This design was run with a modified .lib file in place of the original IHP SG13G2 PDK's. Gate delays, capacitances and power were changed (see the excerpt below), so these are not the results of the original IHP SG13G2. The PDK's .lef, .gds and wire RC files are unchanged.

File: src/rtl/mem_ctrl.sv
// Byte-serial memory controller: arbitrates an instruction-fetch port and a
// load/store port onto a single 8-bit synchronous RAM interface.
module mem_ctrl (
    input  logic        clk,
    input  logic        rst,
    input  logic        rdy,
    input  logic        if_req,
    input  logic [31:0] if_addr,
    input  logic        if_flush,
    output logic        if_done,
    output logic [31:0] if_data,
    input  logic        ls_req,
    input  logic        ls_we,
    input  logic [1:0]  ls_size,
    input  logic [31:0] ls_addr,
    input  logic [31:0] ls_wdata,
    output logic        ls_done,
    output logic [31:0] ls_rdata,
    output logic [31:0] mem_a,
    output logic        mem_wr,
    output logic [7:0]  mem_dout,
    input  logic [7:0]  mem_din
);

    typedef enum logic [1:0] {IDLE, IF_RD, LS_RD, LS_WR} state_t;

    localparam logic LG_IF = 1'b0;
    localparam logic LG_LS = 1'b1;

    function automatic logic [7:0] byte_of(input logic [31:0] w, input logic [2:0] i);
        case (i)
            3'd0:    byte_of = w[7:0];
            3'd1:    byte_of = w[15:8];
            3'd2:    byte_of = w[23:16];
            default: byte_of = w[31:24];
        endcase
    endfunction

    function automatic logic [31:0] put_byte(input logic [31:0] w, input logic [2:0] i,
                                             input logic [7:0] b);
        logic [31:0] r;
        r = w;
        case (i)
            3'd0:    r[7:0]   = b;
            3'd1:    r[15:8]  = b;
            3'd2:    r[23:16] = b;
            default: r[31:24] = b;
        endcase
        return r;
    endfunction

    function automatic logic [2:0] size_n(input logic [1:0] s);
        case (s)
            2'd0:    size_n = 3'd1;
            2'd1:    size_n = 3'd2;
            default: size_n = 3'd4;
        endcase
    endfunction

    function automatic logic [31:0] size_mask(input logic [2:0] n);
        case (n)
            3'd1:    size_mask = 32'h0000_00FF;
            3'd2:    size_mask = 32'h0000_FFFF;
            default: size_mask = 32'hFFFF_FFFF;
        endcase
    endfunction

    state_t      state_q, state_d;
    logic [2:0]  cnt_q, cnt_d;
    logic [2:0]  n_q, n_d;
    logic        lg_q, lg_d;
    logic        stall_q, stall_d;
    logic [31:0] base_q, base_d;
    logic [31:0] wdata_q, wdata_d;
    logic [31:0] buf_q, buf_d;
    logic [31:0] mem_a_q, mem_a_d;
    logic        mem_wr_q, mem_wr_d;
    logic [7:0]  mem_dout_q, mem_dout_d;
    logic        if_done_q, if_done_d;
    logic [31:0] if_data_q, if_data_d;
    logic        ls_done_q, ls_done_d;
    logic [31:0] ls_rdata_q, ls_rdata_d;

    logic        if_vld;
    logic        can_accept;
    logic        grant_ls;
    logic        grant_if;
    logic [2:0]  cnt_inc;
    logic [31:0] a_next;
    logic [31:0] buf_ins;

    always_comb begin
        state_d    = state_q;
        cnt_d      = cnt_q;
        n_d        = n_q;
        lg_d       = lg_q;
        stall_d    = stall_q;
        base_d     = base_q;
        wdata_d    = wdata_q;
        buf_d      = buf_q;
        mem_a_d    = mem_a_q;
        mem_wr_d   = mem_wr_q;
        mem_dout_d = mem_dout_q;
        if_done_d  = if_done_q;
        if_data_d  = if_data_q;
        ls_done_d  = ls_done_q;
        ls_rdata_d = ls_rdata_q;

        if_vld     = if_req && !if_flush;
        can_accept = (state_q == IDLE) && !if_done_q && !ls_done_q;
        grant_ls   = ls_req && (!if_vld || (lg_q == LG_IF));
        grant_if   = if_vld && !grant_ls;
        cnt_inc    = cnt_q + 3'd1;
        a_next     = base_q + {29'd0, cnt_inc};
        // mem_din carries the byte addressed during the previous cycle
        buf_ins    = (cnt_q != 3'd0) ? put_byte(buf_q, cnt_q - 3'd1, mem_din) : buf_q;

        if (!rdy) begin
            // Everything holds; the stall flag tells the resume cycle what to redo
            mem_wr_d = 1'b0;
            if (state_q != IDLE) stall_d = 1'b1;
        end else begin
            if_done_d = 1'b0;
            ls_done_d = 1'b0;
            case (state_q)
                IDLE: begin
                    if (can_accept && (grant_ls || grant_if)) begin
                        base_d  = grant_ls ? ls_addr : if_addr;
                        mem_a_d = grant_ls ? ls_addr : if_addr;
                        n_d     = grant_ls ? size_n(ls_size) : 3'd4;
                        wdata_d = ls_wdata;
                        buf_d   = '0;
                        cnt_d   = 3'd0;
                        lg_d    = grant_ls ? LG_LS : LG_IF;
                        if (grant_ls && ls_we) begin
                            state_d    = LS_WR;
                            mem_wr_d   = 1'b1;
                            mem_dout_d = ls_wdata[7:0];
                        end else begin
                            state_d    = grant_ls ? LS_RD : IF_RD;
                            mem_wr_d   = 1'b0;
                            mem_dout_d = 8'd0;
                        end
                    end
                end
                IF_RD, LS_RD: begin
                    mem_wr_d   = 1'b0;
                    mem_dout_d = 8'd0;
                    if ((state_q == IF_RD) && if_flush) begin
                        state_d = IDLE;
                        stall_d = 1'b0;
                    end else if (stall_q) begin
                        // Bytes in flight during the stall are lost; start over
                        stall_d = 1'b0;
                        cnt_d   = 3'd0;
                        mem_a_d = base_q;
                    end else begin
                        buf_d = buf_ins;
                        if (cnt_q == n_q) begin
                            state_d = IDLE;
                            if (state_q == IF_RD) begin
                                if_done_d = 1'b1;
                                if_data_d = buf_ins;
                            end else begin
                                ls_done_d  = 1'b1;
                                ls_rdata_d = buf_ins & size_mask(n_q);
                            end
                        end else begin
                            cnt_d   = cnt_inc;
                            mem_a_d = a_next;
                        end
                    end
                end
                LS_WR: begin
                    if (stall_q) begin
                        // Re-issue the byte at the frozen count
                        stall_d  = 1'b0;
                        mem_wr_d = 1'b1;
                    end else if (cnt_q == (n_q - 3'd1)) begin
                        state_d    = IDLE;
                        ls_done_d  = 1'b1;
                        mem_wr_d   = 1'b0;
                        mem_dout_d = 8'd0;
                    end else begin
                        cnt_d      = cnt_inc;
                        mem_a_d    = a_next;
                        mem_dout_d = byte_of(wdata_q, cnt_inc);
                        mem_wr_d   = 1'b1;
                    end
                end
                default: state_d = IDLE;
            endcase
        end
    end

    always_ff @(posedge clk or negedge rst) begin
        if (!rst) begin
            state_q    <= IDLE;
            cnt_q      <= 3'd0;
            lg_q       <= LG_IF;
            stall_q    <= 1'b0;
            mem_a_q    <= 32'd0;
            mem_wr_q   <= 1'b0;
            mem_dout_q <= 8'd0;
            if_done_q  <= 1'b0;
            if_data_q  <= 32'd0;
            ls_done_q  <= 1'b0;
            ls_rdata_q <= 32'd0;
        end else begin
            state_q    <= state_d;
            cnt_q      <= cnt_d;
            lg_q       <= lg_d;
            stall_q    <= stall_d;
            mem_a_q    <= mem_a_d;
            mem_wr_q   <= mem_wr_d;
            mem_dout_q <= mem_dout_d;
            if_done_q  <= if_done_d;
            if_data_q  <= if_data_d;
            ls_done_q  <= ls_done_d;
            ls_rdata_q <= ls_rdata_d;
        end
    end

    // Transaction operands are always written at grant before use
    always_ff @(posedge clk) begin
        base_q  <= base_d;
        n_q     <= n_d;
        wdata_q <= wdata_d;
        buf_q   <= buf_d;
    end

    assign if_done  = if_done_q;
    assign if_data  = if_data_q;
    assign ls_done  = ls_done_q;
    assign ls_rdata = ls_rdata_q;
    assign mem_a    = mem_a_q;
    assign mem_wr   = mem_wr_q;
    assign mem_dout = mem_dout_q;

endmodule

File: config.mk
export PLATFORM = ihp-sg13g2
export DESIGN_NAME = mem_ctrl
export DESIGN_NICKNAME = d
export VERILOG_FILES = /design/src/rtl/mem_ctrl.sv
export SDC_FILE = /design/constraint.sdc
export NUM_CORES = 1
export LEC_CHECK = 0
export ABC_AREA = 1
export ABC_CLOCK_PERIOD_IN_PS = 3000
export BUFFER_PORTS_ARGS = -buffer_cell sg13g2_buf_2
export CELL_PAD_IN_SITES_DETAIL_PLACEMENT = 1
export CELL_PAD_IN_SITES_GLOBAL_PLACEMENT = 1
export CORE_MARGIN = 22
export CORE_UTILIZATION = 35
export DETAILED_ROUTE_END_ITERATION = 10
export LIB_FILES = /design/modified/sg13g2_stdcell_typ_1p20V_25C.lib
export PLACE_DENSITY_LB_ADDON = 0.1
export SLEW_MARGIN = 5
export SYNTH_ARGS = -nofsm -noshare
export SYNTH_HDL_FRONTEND = slang
export SYNTH_SLANG_ARGS = --single-unit
export TNS_END_PERCENT = 100
File: constraint.sdc
create_clock -name clk -period 3 [get_ports clk]
set_input_delay 0.6 -clock clk [delete_from_list [all_inputs] [get_ports clk]]
set_output_delay 0.6 -clock clk [all_outputs]
set_load 0.01 [all_outputs]
File: ihp-sg13g2_excerpts/config.mk
# From ihp-sg13g2/config.mk (excerpt)
# A value set with ?= is a default, which the design's own settings replace.
export DONT_USE_CELLS += \
sg13g2_lgcp_1 \
sg13g2_sighold \
sg13g2_slgcp_1 \
sg13g2_dfrbp_2
export MIN_ROUTING_LAYER    ?= Metal2
export MAX_ROUTING_LAYER    ?= Metal5
File: ihp-sg13g2_excerpts/tech.lef
# From ihp-sg13g2/lef/sg13g2_tech.lef (excerpt)
LAYER Metal1
  TYPE ROUTING ;
  DIRECTION HORIZONTAL ;
  PITCH 0.42 ;
  WIDTH 0.16 ;
END Metal1
LAYER Metal2
  TYPE ROUTING ;
  DIRECTION VERTICAL ;
  PITCH 0.48 ;
  WIDTH 0.20 ;
END Metal2
LAYER Metal3
  TYPE ROUTING ;
  DIRECTION HORIZONTAL ;
  PITCH 0.42 ;
  WIDTH 0.20 ;
END Metal3
LAYER Metal4
  TYPE ROUTING ;
  DIRECTION VERTICAL ;
  PITCH 0.48 ;
  WIDTH 0.20 ;
END Metal4
LAYER Metal5
  TYPE ROUTING ;
  DIRECTION HORIZONTAL ;
  PITCH 0.42 ;
  WIDTH 0.20 ;
END Metal5
# From ihp-sg13g2/lef/sg13g2_stdcell.lef (excerpt)
SITE CoreSite
  CLASS CORE ;
  SIZE 0.48 BY 3.78 ;
END CoreSite
File: ihp-sg13g2_excerpts/setRC.tcl
# From ihp-sg13g2/setRC.tcl (excerpt)
# Resistance in kohm and capacitance in pF, per um of wire. Final timing uses extracted values instead.
set_layer_rc -layer Metal2 -resistance 2.53519E-03 -capacitance 1.69121E-04
set_layer_rc -layer Metal3 -resistance 1.54329E-03 -capacitance 1.82832E-04
set_layer_rc -layer Metal4 -resistance 6.31424E-04 -capacitance 1.66454E-04
set_layer_rc -layer Metal5 -resistance 6.84051E-04 -capacitance 8.57431E-05
set_wire_rc -signal -resistance 2.07259E-03 -capacitance 1.73072E-04
set_wire_rc -clock -resistance 2.48603E-03 -capacitance 1.44812E-04
File: ihp-sg13g2_excerpts/modified/cells.lib
/* Modified .lib (not the original IHP SG13G2 values) */
/* Excerpt of the modified library that the flow read. Cells: for some kinds of gate, the type with
   the most total area after synthesis (run 1). It also covers part of the worst setup path after
   synthesis (run 1). Delay tables are given for some arcs of that path, cut to the rows and columns
   near its slews and loads. Where several tables fit an arc's edges, the slowest sets its delay;
   tables that set no delay on this path are left out. The other tables are samples, cut to their
   first index points. Other cells, attributes and tables are omitted. */
/* /design/modified/sg13g2_stdcell_typ_1p20V_25C.lib (modified) */
library (sg13g2_stdcell_typ_1p20V_25C) {
  delay_model : table_lookup;
  capacitive_load_unit (1,pf);
  leakage_power_unit : "1pW";
  time_unit : "1ns";
  voltage_unit : "1V";
  input_threshold_pct_fall : 50;
  input_threshold_pct_rise : 50;
  nom_voltage : 1.2;
  output_threshold_pct_fall : 50;
  output_threshold_pct_rise : 50;
  slew_lower_threshold_pct_fall : 20;
  slew_lower_threshold_pct_rise : 20;
  slew_upper_threshold_pct_fall : 80;
  slew_upper_threshold_pct_rise : 80;
  power_lut_template (POWER_7x7ds1) {
    variable_1 : input_transition_time;
    variable_2 : total_output_net_capacitance;
  }
  lu_table_template (TIMING_DELAY_7x7ds1) {
    variable_1 : input_net_transition;
    variable_2 : total_output_net_capacitance;
  }
  power_lut_template (passive_POWER_7x1ds1) {
    variable_1 : input_transition_time;
  }
  cell (sg13g2_a221oi_1) {
    area : 14.5152;
    cell_leakage_power : 156.277;
    pin (Y) {
      direction : "output";
      function : "!((A1*A2)+(B1*B2)+C1)";
      max_capacitance : 0.3;
      timing () {
        related_pin : "B2";
        timing_sense : negative_unate;
        timing_type : combinational;
        when : "(A1 * !A2 * B1 * !C1)";
        cell_rise (TIMING_DELAY_7x7ds1) {
          index_1 ("0.0186, 0.0966, 0.174");
          index_2 ("0.001, 0.0234, 0.039");
          values ( \
            "0.12129, 0.346797, 0.501893", \
            "0.153982, 0.381477, 0.536949", \
            "0.177963, 0.411705, 0.567366" \
          );
        }
      }
    }
    pin (A1) {
      direction : "input";
      capacitance : 0.00240291;
      rise_capacitance : 0.00238241;
      fall_capacitance : 0.0024234;
    }
    pin (A2) {
      direction : "input";
      capacitance : 0.002432;
      rise_capacitance : 0.00247112;
      fall_capacitance : 0.00239289;
    }
    pin (B1) {
      direction : "input";
      capacitance : 0.00236887;
      rise_capacitance : 0.00236213;
      fall_capacitance : 0.00237561;
    }
    pin (B2) {
      direction : "input";
      capacitance : 0.00244668;
      rise_capacitance : 0.00249905;
      fall_capacitance : 0.00239431;
    }
    pin (C1) {
      direction : "input";
      capacitance : 0.00231328;
      rise_capacitance : 0.00237603;
      fall_capacitance : 0.00225053;
    }
  }
  cell (sg13g2_and3_1) {
    area : 12.7008;
    cell_leakage_power : 121.729;
    pin (X) {
      direction : "output";
      function : "(A*B*C)";
      max_capacitance : 0.3;
      timing () {
        related_pin : "A";
        timing_sense : positive_unate;
        timing_type : combinational;
        cell_rise (TIMING_DELAY_7x7ds1) {
          index_1 ("0.0186, 0.0966, 0.174");
          index_2 ("0.001, 0.0234");
          values ( \
            "0.0620313, 0.114201", \
            "0.083973, 0.136494", \
            "0.0999458, 0.153526" \
          );
        }
      }
    }
    pin (A) {
      direction : "input";
      capacitance : 0.00299215;
      rise_capacitance : 0.00298375;
      fall_capacitance : 0.00300054;
    }
    pin (B) {
      direction : "input";
      capacitance : 0.002967;
      rise_capacitance : 0.00301671;
      fall_capacitance : 0.0029173;
    }
    pin (C) {
      direction : "input";
      capacitance : 0.00297653;
      rise_capacitance : 0.0030404;
      fall_capacitance : 0.00291265;
    }
  }
  cell (sg13g2_buf_1) {
    area : 7.2576;
    cell_leakage_power : 166.579;
    pin (X) {
      direction : "output";
      function : "A";
      max_capacitance : 0.3;
      timing () {
        related_pin : "A";
        timing_sense : positive_unate;
        timing_type : combinational;
        cell_rise (TIMING_DELAY_7x7ds1) {
          index_1 ("0.0186, 0.0966, 0.174, 0.3294");
          index_2 ("0.039, 0.0648, 0.108");
          values ( \
            "0.162069, 0.235435, 0.357988", \
            "0.196733, 0.269984, 0.392724", \
            "0.21863, 0.292005, 0.414581", \
            "0.25111, 0.324153, 0.446586" \
          );
        }
      }
    }
    pin (A) {
      direction : "input";
      capacitance : 0.00199178;
      rise_capacitance : 0.0020176;
      fall_capacitance : 0.00196596;
    }
  }
  cell (sg13g2_dfrbpq_1) {
    area : 48.9888;
    cell_leakage_power : 668.776;
    pin (Q) {
      direction : "output";
      function : "IQ";
      max_capacitance : 0.3;
      timing () {
        related_pin : "CLK";
        timing_sense : non_unate;
        timing_type : rising_edge;
        cell_rise (TIMING_DELAY_7x7ds1) {
          index_1 ("0.0186, 0.0966");
          index_2 ("0.001, 0.0234");
          values ( \
            "0.107855, 0.152874", \
            "0.133779, 0.179194" \
          );
        }
      }
    }
    pin (CLK) {
      direction : "input";
      capacitance : 0.00232653;
      rise_capacitance : 0.00249425;
      fall_capacitance : 0.00213085;
      internal_power () {
        rise_power (passive_POWER_7x1ds1) {
          index_1 ("0.0186, 0.0966");
          values ( \
            "0.00961072, 0.00927463" \
          );
        }
      }
    }
    pin (D) {
      direction : "input";
      capacitance : 0.00119248;
      rise_capacitance : 0.00118401;
      fall_capacitance : 0.00120096;
    }
    pin (RESET_B) {
      direction : "input";
      capacitance : 0.00427279;
      rise_capacitance : 0.00428114;
      fall_capacitance : 0.00426584;
    }
    ff (IQ,IQN) {
      clear : "RESET_B'";
      clocked_on : "CLK";
      next_state : "D";
    }
  }
  cell (sg13g2_inv_1) {
    area : 5.4432;
    cell_leakage_power : 57.9629;
    pin (Y) {
      direction : "output";
      function : "!(A)";
      max_capacitance : 0.3;
      timing () {
        related_pin : "A";
        timing_sense : negative_unate;
        timing_type : combinational;
        cell_rise (TIMING_DELAY_7x7ds1) {
          index_1 ("0.0186, 0.0966");
          index_2 ("0.001, 0.0234, 0.039");
          values ( \
            "0.0148066, 0.0611258, 0.0922586", \
            "0.02868, 0.0917129, 0.124086" \
          );
        }
      }
    }
    pin (A) {
      direction : "input";
      capacitance : 0.00306817;
      rise_capacitance : 0.00312354;
      fall_capacitance : 0.00301281;
    }
  }
  cell (sg13g2_mux2_1) {
    area : 18.144;
    cell_leakage_power : 226.632;
    pin (X) {
      direction : "output";
      function : "(!S*A0)+(S*A1)";
      max_capacitance : 0.3;
      timing () {
        related_pin : "S";
        timing_sense : negative_unate;
        timing_type : combinational;
        when : "(A0 * !A1)";
        cell_fall (TIMING_DELAY_7x7ds1) {
          index_1 ("0.0966, 0.174, 0.3294, 0.6408");
          index_2 ("0.001, 0.0234, 0.039");
          values ( \
            "0.101475, 0.140418, 0.161805", \
            "0.114027, 0.1529, 0.174375", \
            "0.132031, 0.17096, 0.192376", \
            "0.158366, 0.197309, 0.218781" \
          );
        }
      }
      internal_power () {
        related_pin : "S";
        rise_power (POWER_7x7ds1) {
          index_1 ("0.0186, 0.0966, 0.174");
          index_2 ("0.001, 0.0234");
          values ( \
            "0.00626297, 0.00652559", \
            "0.00619995, 0.00644924", \
            "0.00617842, 0.00637886" \
          );
        }
      }
    }
    pin (A0) {
      direction : "input";
      capacitance : 0.00325324;
      rise_capacitance : 0.00330292;
      fall_capacitance : 0.00320355;
    }
    pin (A1) {
      direction : "input";
      capacitance : 0.00337499;
      rise_capacitance : 0.00342447;
      fall_capacitance : 0.00332551;
    }
    pin (S) {
      direction : "input";
      capacitance : 0.00590886;
      rise_capacitance : 0.00596301;
      fall_capacitance : 0.00585472;
    }
  }
  cell (sg13g2_nand2_1) {
    area : 7.2576;
    cell_leakage_power : 73.9335;
    pin (Y) {
      direction : "output";
      function : "!(A*B)";
      max_capacitance : 0.3;
      timing () {
        related_pin : "A";
        timing_sense : negative_unate;
        timing_type : combinational;
        cell_rise (TIMING_DELAY_7x7ds1) {
          index_1 ("0.0186, 0.0966");
          index_2 ("0.001, 0.0234");
          values ( \
            "0.0154482, 0.059065", \
            "0.0297198, 0.0880688" \
          );
        }
      }
    }
    pin (A) {
      direction : "input";
      capacitance : 0.00291479;
      rise_capacitance : 0.00295692;
      fall_capacitance : 0.00287266;
    }
    pin (B) {
      direction : "input";
      capacitance : 0.0030079;
      rise_capacitance : 0.00312699;
      fall_capacitance : 0.0028888;
    }
  }
  cell (sg13g2_nor2_1) {
    area : 7.2576;
    cell_leakage_power : 127.702;
    pin (Y) {
      direction : "output";
      function : "!(A+B)";
      max_capacitance : 0.3;
    }
    pin (A) {
      direction : "input";
      capacitance : 0.00352719;
      rise_capacitance : 0.00349413;
      fall_capacitance : 0.00356025;
    }
    pin (B) {
      direction : "input";
      capacitance : 0.00338611;
      rise_capacitance : 0.00347161;
      fall_capacitance : 0.00330059;
    }
  }
  cell (sg13g2_nor2_2) {
    area : 10.8864;
    pin (Y) {
      direction : "output";
      function : "!(A+B)";
      max_capacitance : 0.3;
      timing () {
        related_pin : "B";
        timing_sense : negative_unate;
        timing_type : combinational;
        cell_fall (TIMING_DELAY_7x7ds1) {
          index_1 ("0.0186, 0.0966");
          index_2 ("0.001, 0.0234");
          values ( \
            "0.0122494, 0.0295184", \
            "0.0239526, 0.0539709" \
          );
        }
      }
    }
    pin (A) {
      direction : "input";
      capacitance : 0.00673185;
      rise_capacitance : 0.00667882;
      fall_capacitance : 0.00678489;
    }
    pin (B) {
      direction : "input";
      capacitance : 0.00650101;
      rise_capacitance : 0.0066713;
      fall_capacitance : 0.00633071;
    }
  }
  cell (sg13g2_o21ai_1) {
    area : 9.072;
    cell_leakage_power : 98.7792;
    pin (Y) {
      direction : "output";
      function : "!((A1+A2)*B1)";
      max_capacitance : 0.3;
      timing () {
        related_pin : "A1";
        timing_sense : negative_unate;
        timing_type : combinational;
        cell_rise (TIMING_DELAY_7x7ds1) {
          index_1 ("0.0186, 0.0966");
          index_2 ("0.001, 0.0234");
          values ( \
            "0.0401049, 0.134176", \
            "0.057209, 0.153619" \
          );
        }
      }
      internal_power () {
        related_pin : "B1";
        rise_power (POWER_7x7ds1) {
          index_1 ("0.0186, 0.0966, 0.174");
          index_2 ("0.001, 0.0234, 0.039");
          values ( \
            "0.00131187, 0.00170969, 0.00170378", \
            "0.00119306, 0.00152686, 0.00155704", \
            "0.00130792, 0.0014148, 0.00152043" \
          );
        }
      }
    }
    pin (A1) {
      direction : "input";
      capacitance : 0.0032704;
      rise_capacitance : 0.00336025;
      fall_capacitance : 0.00318055;
    }
    pin (A2) {
      direction : "input";
      capacitance : 0.00324038;
      rise_capacitance : 0.00342171;
      fall_capacitance : 0.00305905;
    }
    pin (B1) {
      direction : "input";
      capacitance : 0.00311334;
      rise_capacitance : 0.00320063;
      fall_capacitance : 0.00302605;
    }
  }
  cell (sg13g2_tiehi) {
    area : 7.2576;
    cell_leakage_power : 91.1638;
    pin (L_HI) {
      direction : "output";
      function : "1";
    }
  }
  cell (sg13g2_xor2_1) {
    area : 14.5152;
    cell_leakage_power : 146.005;
    pin (X) {
      direction : "output";
      function : "(A^B)";
      max_capacitance : 0.3;
      timing () {
        related_pin : "A";
        timing_sense : non_unate;
        timing_type : combinational;
        cell_rise (TIMING_DELAY_7x7ds1) {
          index_1 ("0.0186, 0.0966");
          index_2 ("0.001, 0.0234, 0.039");
          values ( \
            "0.0393466, 0.127747, 0.188292", \
            "0.0585175, 0.149924, 0.210666" \
          );
        }
      }
    }
    pin (A) {
      direction : "input";
      capacitance : 0.00442386;
      rise_capacitance : 0.00447651;
      fall_capacitance : 0.0043712;
    }
    pin (B) {
      direction : "input";
      capacitance : 0.00395442;
      rise_capacitance : 0.00401691;
      fall_capacitance : 0.00389193;
    }
  }
}
The following results are with the modified .lib, not the original.
[Word-level counts from Yosys, hierarchy flattened]
Index checks and enable logic that the tools add are counted.
Word-level totals
  bits in registers: 213
  output and inout bits: 107
Operators by class
  add/sub/neg operators: 4
  eq/ne operators: 23
  multiplexer cells: 69
  bitwise operators: 5
  reduce and logical (&&, ||, !) cells: 34
Operator list (number)
  2-to-1 mux 32 bit: 17
  one-hot mux 32 bit (2 select lines): 2
  one-hot mux 32 bit (3 select lines): 1
  2-to-1 mux 8 bit: 8
  one-hot mux 8 bit (3 select lines): 2
  adder 32 x 3 -> 32 bit: 1
  bitwise AND 32 bit: 1
  AND reduction 6 bit: 4
  2-to-1 mux 1 bit: 20
  2-to-1 mux 3 bit: 6
  2-to-1 mux 2 bit: 8
  inequality test 2 bit (second input constant): 6
  == test 3 x 1 -> 1 bit (second input constant): 3
  == test 3 x 2 -> 1 bit (second input constant): 3
  inequality test 3 bit (second input constant): 3
  one-hot mux 3 bit (3 select lines): 1
  logical AND 1 bit: 8
  == test 3 bit: 2
  zero test 3 bit: 2
  one-hot mux 2 bit (3 select lines): 1
  one-hot mux 3 bit (2 select lines): 1
  AND reduction 3 bit: 2
  nonzero test 2 bit: 3
  OR reduction 3 bit: 2
  16 further kinds: 28

[Logic depth before layout (Yosys ltp)]
Gate-level depths: netlist (run 1).
  depth in word-level cells: 12
  gate-level depth with buffers: 19
  depth with buffers taken out: 17

[Worst setup path before layout (run 1)]
Ideal clock, no wire load.
  kind: input to register
  from: in if_flush
  to: reg mem_a_q[30] (netlist: mem_a[30])
  setup time: 0.079 ns
  arrival: 1.505 ns
  setup slack: 1.416 ns
  stages: 9
  cell sequence: inv_1 nand3_1 nand2_1 buf_1 buf_1 mux2_1 a221oi_1 nor2b_1 nor2_2
Between the ends
  cells in the longest elaborated chain, start to end: 11
Ends and longest elaborated chain
  start, declared: RTL line 9  | input logic if_flush,
  zero test 1 bit: RTL line 109  | if_vld = if_req && !if_flush;
  logical AND 1 bit: RTL line 109
  zero test 1 bit: RTL line 111  | grant_ls = ls_req && (!if_vld || (lg_q == LG_IF));
  logical OR 1 bit: RTL line 111
  logical AND 1 bit: RTL line 111
  zero test 1 bit: RTL line 112  | grant_if = if_vld && !grant_ls;
  logical AND 1 bit: RTL line 112
  logical OR 1 bit: RTL line 127  | if (can_accept && (grant_ls || grant_if)) begin
  logical AND 1 bit: RTL line 127
  inequality test 2 x 1 -> 1 bit (no line)
  AND reduction 6 bit (no line)
  end signal, assigned: RTL line 214  | mem_a_q <= mem_a_d;
  end, declared: RTL line 76  | logic [31:0] mem_a_q, mem_a_d;
Parallel ways exist; a longest one is shown, timed or not. The select of a mux whose other input is x is not followed.
A chain may end at the register's enable or synchronous reset.

[Worst setup path after layout (run 1)]
  from: in if_flush
  to: reg mem_a_q[21] (netlist: mem_a[21])
Same word-level chain as after synthesis.

[The excerpt's cells in the synthesized netlist (run 1)]
Instances and area
  dfrbpq_1: number 213, area 10434.6 um2
  mux2_1: number 107, area 1941.4 um2
  o21ai_1: number 177, area 1605.7 um2
  nand2_1: number 115, area 834.6 um2
  inv_1: number 145, area 789.3 um2
  nor2_1: number 75, area 544.3 um2
  buf_1: number 55, area 399.2 um2
  a221oi_1: number 18, area 261.3 um2
  xor2_1: number 5, area 72.6 um2
  nor2_2: number 5, area 54.4 um2
  and3_1: number 2, area 25.4 um2
  tiehi: number 1, area 7.3 um2
  other types (21): number 229, area 2278.3 um2
  total: number 1147, area 19248.4 um2

[Slew, load and delay along the worst setup path after synthesis (run 1)]
Ideal clock, no wire load.
Start of the path
  kind: input to register
  input arrival: 0.6000 ns
Arc by arc
  inv_1: pins A->Y, transitions fall->rise, slew at the input 0.0000 ns, fanout 2, load 0.0054 pF, arc delay 0.0197 ns, output arrival 0.6197 ns
  nand3_1: pins A->Y, transitions rise->fall, slew at the input 0.0188 ns, fanout 1, load 0.0029 pF, arc delay 0.0377 ns, output arrival 0.6574 ns
  nand2_1: pins A->Y, transitions fall->rise, slew at the input 0.0334 ns, fanout 1, load 0.0020 pF, arc delay 0.0203 ns, output arrival 0.6777 ns
  buf_1: pins A->X, transitions rise->rise, slew at the input 0.0147 ns, fanout 10, load 0.0422 pF, arc delay 0.1695 ns, output arrival 0.8472 ns
  buf_1: pins A->X, transitions rise->rise, slew at the input 0.1832 ns, fanout 10, load 0.0596 pF, arc delay 0.2792 ns, output arrival 1.1264 ns
  mux2_1: pins S->X, transitions rise->fall, slew at the input 0.2553 ns, fanout 2, load 0.0056 pF, arc delay 0.1314 ns, output arrival 1.2578 ns
  a221oi_1: pins B2->Y, transitions fall->rise, slew at the input 0.0248 ns, fanout 1, load 0.0027 pF, arc delay 0.1407 ns, output arrival 1.3984 ns
  nor2b_1: pins B_N->Y, transitions rise->rise, slew at the input 0.1176 ns, fanout 1, load 0.0067 pF, arc delay 0.0897 ns, output arrival 1.4881 ns
  nor2_2: pins B->Y, transitions rise->fall, slew at the input 0.0460 ns, fanout 1, load 0.0012 pF, arc delay 0.0166 ns, output arrival 1.5047 ns
At the end point
  arrival: 1.5047 ns
  data required time: 2.9206 ns
  setup slack: 1.4159 ns

The following results are with the modified .lib, not the original.
==> results.cfg, run 1 <==
[sta]
period_share = 0.610
relSlewSlack = 0.860
max_freq_mhz = 547
fin_tns_setup_ns = 0
period_minus_slack_ns = 1.83
slew_violations = 0
tightest_slew_ns = 0.352
finClkSkew_ns = 0.0126
drv_fanout = 0
hold_violations = 0
postLayoutSetupSlackWorst_ns = 1.17
rsz0062_at_grt = false
setup-violations-final = 0

[clock_network]
numCtsBuffers = 32
clockBufferDepth = 3
ctsRootBufferMaster = buf_8
cts_sinks = 213
worstSkewPairLatency_ns = 0.30
cts_resized = 0
h-tree-depth = 2
path_clk_slew_ns = 0.03
cts_tree = built
cts_setup_buffers = 0
cts-hold-fix-buffers = 0

[worst_setup_path]
criticalPathCategory = in2reg
critPathRequiredTime_ns = 3.22
worst_setup_path_start_kind = input port
critical_path.startpoint = if_flush
rr_endpoint = mem_a[19]$_DFFE_PN0P_
r2r_cells = 18
critPathCaptureType = flip-flop
crit_arrival_ns = 2.05
r2r_start = cnt_q[0]$_DFFE_PN0P_
r2r_slack_ns = 1.22
path_max_fanout = 8

[worst_hold_path]
min_path_cells = 2
min_from = mem_dout[4]$_DFFE_PN0P_
hp-class = reg2reg
min_to = mem_dout[4]$_DFFE_PN0P_

[pwr]
ir_worst_vdd_uv = 4630
leakage_uw = 2.89
p_total_uw = 10900
p_per_area_nw_per_um2 = 461

[finish]
syn2layout_area_growth_pct = 22.6
final_cell_mix = buf_2 (220), dfrbpq_1 (213), o21ai_1 (177)
layout_commonest_cell = buf_2
final_cells = 1542
drive_above_1_share = 0.178
num_antenna_cells = 0
nets = 1655

[routing]
detail_route.wirelength_mm = 47.2
via_per_inst = 5.68
postRouteAntennaNets = 0
wire_per_inst_um = 30.6
drtIter0Drc = 318
detail_route.first_pass.iterations = 4
vias = 8757
remaining_drc_errors = 0

[synth]
yosys.area.top_type_share = 0.542
yosys-top-cells-area = dfrbpq_1 (54%), mux2_1 (10%), o21ai_1 (8.3%), nand2_1 (4.3%), nand3_1 (4.1%)
postSynthCellCount = 1147
ys_ff_latch = 213
synth_top_cell_by_area = dfrbpq_1
synth-seq-area-share = 0.542
netlist_area_um2 = 19200
ys_warn_count = 1
synthDistinctLibCells = 33
syn_avg_cell_area_um2 = 16.8

[floorplanning]
rows = 61
coreArea_um2 = 54000
start_util = 0.356
taps = 0
fp.dieH_um = 279
die_w_um = 279
ios = 220
dieArea_um2 = 77600

[placed_design]
gp_congestion = 0.529
io_buffers = 219
place_hpwl_mm = 38.2
dpl.cell_count = 1508
dpl_worst_slack_ns = 0.842

[global_route]
grtUsageTotal = 0.0783
antenna_found_initial = 0
overflow = 0
grt_pass1_wl_mm = 70.5
grt_pass1_vias = 9791
grt_max_degree = 9

[outcome]
status = finished, final reports clean

[flow_run]
max_cap_viol_count = 0
-- where the power goes --
part / switching (µW) / internal, µW
logic: 1880 / 1300
clock network: 754 / 1820
registers: 417 / 4700
-- kinds of logic after synthesis --
logic type,synth area share
other,0.000377
DFF,0.542
xor gates and xnor gates,0.00528
buffers and inverters,0.0713
muxes,0.101
AOI/OAI and AO/OA,0.116
and+or+nand+nor,0.164
-- area by class of cell --
type | count | area (µm²)
multi-input cells | 719 | 7440
inverters | 147 | 807
tie cells | 99 | 719
flip-flops and latches | 213 | 10400
repair buffers | 330 | 2790
fillers | 3719 | 30400
clock buffers | 34 | 1410
-- state kept, by name, summed over array words and instances, names as in the netlist, 3 cells and up --
register,count
buf_q,32
if_data,32
mem_a,32
n_q,3
cnt_q,3
wdata_q,32
ls_rdata,32
base_q,32
mem_dout,8
-- stage by stage --
step                 util  hold WS (ns)  instance area [µm²]
finish              0.437         0.188                23600
global route        0.437         0.200                23600
CTS                 0.437         0.189                23600
detailed placement  0.411         0.183                22200
global placement    0.411         0.181                22200
floorplan               -         0.175                20000
-- cell usage after synthesis --
library cell,instances
mux2_1,107
nor4_1,3
nand3b_1,1
a221oi_1,18
buf_2,9
nor2_2,5
buf_4,1
nor2b_1,15
xor2_1,5
nor2_1,75
buf_1,55
nand2b_1,22
a22oi_1,16
tiehi,1
and3_1,2
nand2_1,115
a21o_1,1
nand4_1,14
inv_4,1
inv_1,145
nor2b_2,1
o21ai_1,177
xnor2_1,2
a21oi_2,2
a21oi_1,17
nor3_1,22
buf_8,1
inv_2,1
nand3_1,88
nand2_2,5
dfrbpq_1,213
buf_16,1
nor3_2,6
-- routing by layer --
metal / share of wire / global-route usage / routed length [µm]
Metal3: 0.46 / 0.132 / 21700
Metal2: 0.53 / 0.186 / 25200
Metal5: 0 / 0 / 0
Metal4: 0.0065 / 0 / 307
-- worst max path at each step --
stage	endpoint	slack, ns	cells after the start
2_1_floorplan	mem_a[30]$_DFFE_PN0P_	1.42	9
3_3_place_gp	mem_a[21]$_DFFE_PN0P_	0.94	14
3_5_place_dp	mem_a[21]$_DFFE_PN0P_	0.84	14
4_1_cts	mem_a[21]$_DFFE_PN0P_	1.16	14
5_1_grt	mem_a[24]$_DFFE_PN0P_	1.00	15
6_report	mem_a[21]$_DFFE_PN0P_	1.17	14
-- critical path: stages --
cell      delay, ns
buf_2          0.08
inv_1          0.03
a21oi_1        0.09
nor3_1         0.09
nor2_1         0.06
nor3_1         0.05
inv_1          0.06
nor2_1         0.17
inv_1          0.10
buf_1          0.14
buf_1          0.14
buf_1          0.18
a221oi_1       0.15
a21oi_2        0.10
Power figures use the tool's default switching activity.
==> run 2, diff against run 1 <==
ABC_AREA = 0   (was 1)
ABC_CLOCK_PERIOD_IN_PS = 1600   (was 3000)
clock period = 1.6 ns   (was 3 ns; I/O delays follow)
The following results are with the modified .lib, not the original.
==> results.cfg, run 2 <==
[routing]
detail_route.first_pass.iterations = 4
wl_metal4_um = 257
drtIter0Drc = 330
wl_metal2_mm = 26.1
route.metal3.wl_mm = 22.7
vias = 9016
wire_per_inst_um = 32.1
detail_route.wirelength_mm = 49.1
postRouteAntennaNets = 0
via_per_inst = 5.89
remaining_drc_errors = 0

[finish]
final_cell_mix = buf_2 (233), dfrbpq_1 (213), mux2_1 (144)
nets = 1643
drive_above_1_share = 0.189
syn2layout_area_growth_pct = 21.3
num_antenna_cells = 0
final_cells = 1530
fill_cells = 3909
final_area_um2 = 24600
layout_commonest_cell = buf_2

[sta]
period_share = 0.882
max_freq_mhz = 709
tightest_slew_ns = 0.444
postLayoutSetupSlackWorst_ns = 0.189
period_minus_slack_ns = 1.41
fin_tns_setup_ns = 0
drv_fanout = 0
rsz0062_at_grt = false
relSlewSlack = 0.823
worst_hold_slack_ns = 0.143
hold_violations = 0
slew_violations = 0
setup-violations-final = 0
finClkSkew_ns = 0.00879

[placed_design]
postPlaceCellArea_um2 = 23100
dpl.cell_count = 1495
io_buffers = 219
gp_congestion = 0.518
place_hpwl_mm = 39.2
dpl_worst_slack_ns = 0.0953

[flow_run]
max_cap_viol_count = 0

[synth]
synthDistinctLibCells = 33
synth_top_flop_cell = dfrbpq_1
netlist_area_um2 = 20200
yosys.area.top_type_share = 0.516
syn_avg_cell_area_um2 = 17.6
ys_ff_latch = 213
ys_warn_count = 1
synth-seq-area-share = 0.516
yosys-top-cells-count = dfrbpq_1 (213), mux2_1 (144), nand2_1 (137), o21ai_1 (123), inv_1 (65)
synth.most_common_cell = dfrbpq_1
synth_top_cell_by_area = dfrbpq_1
postSynthCellCount = 1149
yosys-top-cells-area = dfrbpq_1 (52%), mux2_1 (13%), o21ai_1 (5.5%), nand2_1 (4.9%), a22oi_1 (2.3%)

[worst_setup_path]
criticalPathCategory = reg2reg
r2r_slack_ns = 0.19
path_max_fanout = 8
critPathCaptureType = flip-flop
worst_setup_path_start_kind = flip-flop
critical_path.startpoint = cnt_q[0]$_DFFE_PN0P_
r2r_start = cnt_q[0]$_DFFE_PN0P_
critPathRequiredTime_ns = 1.80
crit_arrival_ns = 1.62

[pwr]
p_per_area_nw_per_um2 = 880
leakage_uw = 3.12
ir_worst_vdd_uv = 23100

[global_route]
grt_pass1_vias = 10042
grt_pass1_wl_mm = 73.0
antenna_found_initial = 0
grtUsageTotal = 0.0776
overflow = 0
grt_max_degree = 9

[clock_network]
h-tree-depth = 2
ctsRootBufferMaster = buf_8
cts-hold-fix-buffers = 0
worstSkewPairLatency_ns = 0.30
path_clk_slew_ns = 0.03
clockBufferDepth = 3
cts_sinks = 213
cts_tree = built
numCtsBuffers = 32

[floorplanning]
die_w_um = 284
ios = 220
coreArea_um2 = 57200
dieArea_um2 = 80900
rows = 63
fp.dieH_um = 284
taps = 0
start_util = 0.354

[outcome]
status = finished, final reports clean

[worst_hold_path]
hp-class = in2reg
min_from = ls_size[0]
[run 2: cell count changes after synthesis, sizes merged, moves of 17 or more]
cell / before / now
inv: 147 / 65
nand3: 88 / 24
o21ai: 177 / 123
buf: 67 / 116
mux2: 107 / 144
a22oi: 16 / 43
a21oi: 19 / 45
a21o: 1 / 26
nor2: 80 / 55
nand2: 120 / 137
[run 2: critical path: stages (launching register included)]
cell and delay [ns]:
dfrbpq_1 0.19, buf_2 0.16, xor2_1 0.06, nor4_1 0.19, o21ai_1 0.08, o21ai_1 0.13, buf_8 0.13, buf_1 0.16
a221oi_1 0.09, a22oi_1 0.12
[run 2: cells by family (layout without fill, tap and decap cells)]
group | count (synthesis) | count (layout) | share of synthesized area
and+or+nand+nor | 328 | 328 | 0.138
AOI/OAI and AO/OA | 269 | 269 | 0.138
DFF | 213 | 213 | 0.516
buffers and inverters | 181 | 464 | 0.0702
muxes | 144 | 144 | 0.129
xor gates and xnor gates | 13 | 13 | 0.00932
other | 1 | 99 | 0.000359
[run 2: path summary, 6_finish.rpt]
| check | endpoint | depth (start not counted) |
|---|---|---|
| worst min register to register | ls_rdata[21]$_DFFE_PN0P_ | 2 |
| worst max-delay path | mem_a[21]$_DFFE_PN0P_ | 9 |
| worst min-delay path | n_q[0]$_SDFFCE_PN0P_ | 2 |
| min in group asynchronous | if_data[27]$_DFFE_PN0P_ | 1 |
| worst max register to register | mem_a[21]$_DFFE_PN0P_ | 9 |
| max in group asynchronous | mem_a[7]$_DFFE_PN0P_ | 3 |
[run 2: layout make-up]
| type | instances | area [µm²] | share of cell area |
|---|---|---|---|
| Timing Repair Buffer | 365 | 3260 | 0.133 |
| Inverter | 65 | 354 | 0.0144 |
| Sequential cell | 213 | 10400 | 0.425 |
| Tie cell | 99 | 719 | 0.0293 |
| Multi-Input combinational cell | 754 | 8380 | 0.341 |
| Clock buffer | 34 | 1410 | 0.0575 |
[run 2: power by group]
group	switching, µW	internal [µW]
combinational	3550	3060
clock	1410	3420
sequential	1030	9150
[run 2: timing repair]
item / 4_1_cts / 5_1_grt
gates resized for setup: 0 / 0
setup endpoints to repair: 0 / 6
setup buffers: 0 / 1
[run 2: per-stage QoR]
| step | utilization | power [µW] |
|---|---|---|
| after floorplan | - | 14300 |
| after global placement | 0.405 | 16800 |
| after detailed placement | 0.405 | 17000 |
| after CTS | 0.430 | 21900 |
| after global routing | 0.430 | 22900 |
| final | 0.430 | 21600 |
[run 2: per-layer routing]
metal   GRT usage  vias to the layer above  share of wire
Metal5          0                        -              0
Metal1          -                     4819              -
Metal3      0.131                       47           0.46
Metal2      0.185                     4150           0.53
Metal4          0                        0         0.0052
==> run 3, diff against run 2 <==
RECOVER_POWER = 50   (was not set)
The following results are with the modified .lib, not the original.
==> results.cfg, run 3 (synthesis results as in run 2) <==
[outcome]
status = finished, final reports clean

[finish]
final_cell_mix = buf_1 (225), dfrbpq_1 (213), mux2_1 (144)
layout_commonest_cell = buf_1
final_cells = 1530
fill_cells = 3956
drive_above_1_share = 0.118
nets = 1643
num_antenna_cells = 0
syn2layout_area_growth_pct = 20.3

[global_route]
grtUsageTotal = 0.0776
overflow = 0
grt_pass1_vias = 10042
grt_pass1_wl_mm = 73.0
antenna_found_initial = 0
grt_max_degree = 9

[floorplanning]
coreArea_um2 = 57200
taps = 0
rows = 63
fp.dieH_um = 284
start_util = 0.354
ios = 220
dieArea_um2 = 80900
die_w_um = 284

[placed_design]
io_buffers = 219
dpl_worst_slack_ns = 0.0953
dpl.cell_count = 1495
place_hpwl_mm = 39.2
gp_congestion = 0.518

[sta]
rsz0062_at_grt = false
slew_violations = 0
fin_tns_setup_ns = 0
period_share = 0.879
postLayoutSetupSlackWorst_ns = 0.193
max_freq_mhz = 711
period_minus_slack_ns = 1.41
finClkSkew_ns = 0.00866
relSlewSlack = 0.823
setup-violations-final = 0
drv_fanout = 0
tightest_slew_ns = 0.444
hold_violations = 0

[clock_network]
path_clk_slew_ns = 0.03
cts_tree = built
ctsRootBufferMaster = buf_8
numCtsBuffers = 32
cts_resized = 0
worstSkewPairLatency_ns = 0.30
cts-hold-fix-buffers = 0
cts_setup_buffers = 0
clockBufferDepth = 3
cts_sinks = 213
h-tree-depth = 2

[worst_setup_path]
cp_slowest_stage_delay_ns = 0.20
crit_arrival_ns = 1.61
crit_chain = buf_2 > xor2_1 > nor4_1 > o21ai_1 > o21ai_1 > buf_8 > buf_1 > a221oi_1 > a22oi_1
criticalPathCategory = reg2reg
cp_slowest_cell = dfrbpq_1
critPathRequiredTime_ns = 1.81
crit_path_frequent_cell = o21ai_1
path_max_fanout = 8
critPathCaptureType = flip-flop
worst_setup_path_start_kind = flip-flop

[pwr]
leakage_uw = 3.12
p_per_area_nw_per_um2 = 877
ir_worst_vdd_uv = 15100

[routing]
wl_metal2_mm = 25.8
postRouteAntennaNets = 0
wire_per_inst_um = 32.0
vias = 9058
route.metal3.wl_mm = 22.7
detail_route.wirelength_mm = 49.0
detail_route.first_pass.iterations = 4
drtIter0Drc = 338
remaining_drc_errors = 0
via_per_inst = 5.92
wl_metal4_um = 456

[flow_run]
max_cap_viol_count = 0

[worst_hold_path]
hp-class = in2reg
run 3: cell count changes in the layout (fill, tap and decap cells not counted):
cell and change:
buf_1 +109, buf_2 -108, buf_4 -1
run 3: worst paths after layout:
| check | from | end | slack, ns | depth (start not counted) |
|---|---|---|---|---|
| max | cnt_q[0]$_DFFE_PN0P_ | mem_a[21]$_DFFE_PN0P_ | 0.19 | 9 |
| min | ls_size[0] | n_q[0]$_SDFFCE_PN0P_ | 0.14 | 2 |
| max reg2reg | cnt_q[0]$_DFFE_PN0P_ | mem_a[21]$_DFFE_PN0P_ | 0.19 | 9 |
| min reg2reg | ls_rdata[21]$_DFFE_PN0P_ | ls_rdata[21]$_DFFE_PN0P_ | 0.18 | 2 |
| max in group asynchronous | rst | mem_a[21]$_DFFE_PN0P_ | 0.62 | 3 |
| min in group asynchronous | rst | if_data[27]$_DFFE_PN0P_ | 0.44 | 1 |
run 3: layer usage:
metal   GRT usage  share of wire
Metal3      0.131           0.46
Metal5          0              0
Metal4          0         0.0093
Metal2      0.185           0.53
run 3: cell type report:
type / count / area (µm²) / share of cell area
clock buffers: 34 / 1410 / 0.0580
flip-flops and latches: 213 / 10400 / 0.428
repair buffers: 365 / 3060 / 0.126
inverters: 65 / 354 / 0.0145
tie cells: 99 / 719 / 0.0295
multi-input cells: 754 / 8380 / 0.344
run 3: per-stage QoR:
stage / power, µW / utilization / instance area (µm²) / hold WS (ns)
after floorplan: 14300 / - / 21000 / 0.184
after global placement: 16800 / 0.405 / 23100 / 0.178
after detailed placement: 17000 / 0.405 / 23100 / 0.179
after CTS: 21900 / 0.430 / 24600 / 0.122
after global routing: 22700 / 0.426 / 24400 / 0.107
final: 21400 / 0.426 / 24400 / 0.144
run 3: critical path, delay by kind of cell (launching register included):
| kind | cells | cell delay [ns] |
|---|---|---|
| AO/OA/AOI/OAI | 4 | 0.42 |
| XOR/XNOR | 1 | 0.06 |
| buffers and inverters | 3 | 0.45 |
| flip-flops | 1 | 0.20 |
| AND/OR/NAND/NOR | 1 | 0.19 |
run 3: report_power, final:
| group | switching, µW | total [µW] | internal [µW] |
|---|---|---|---|
| registers | 1020 | 10200 | 9150 |
| logic | 3550 | 6360 | 2810 |
| clock network | 1410 | 4830 | 3420 |
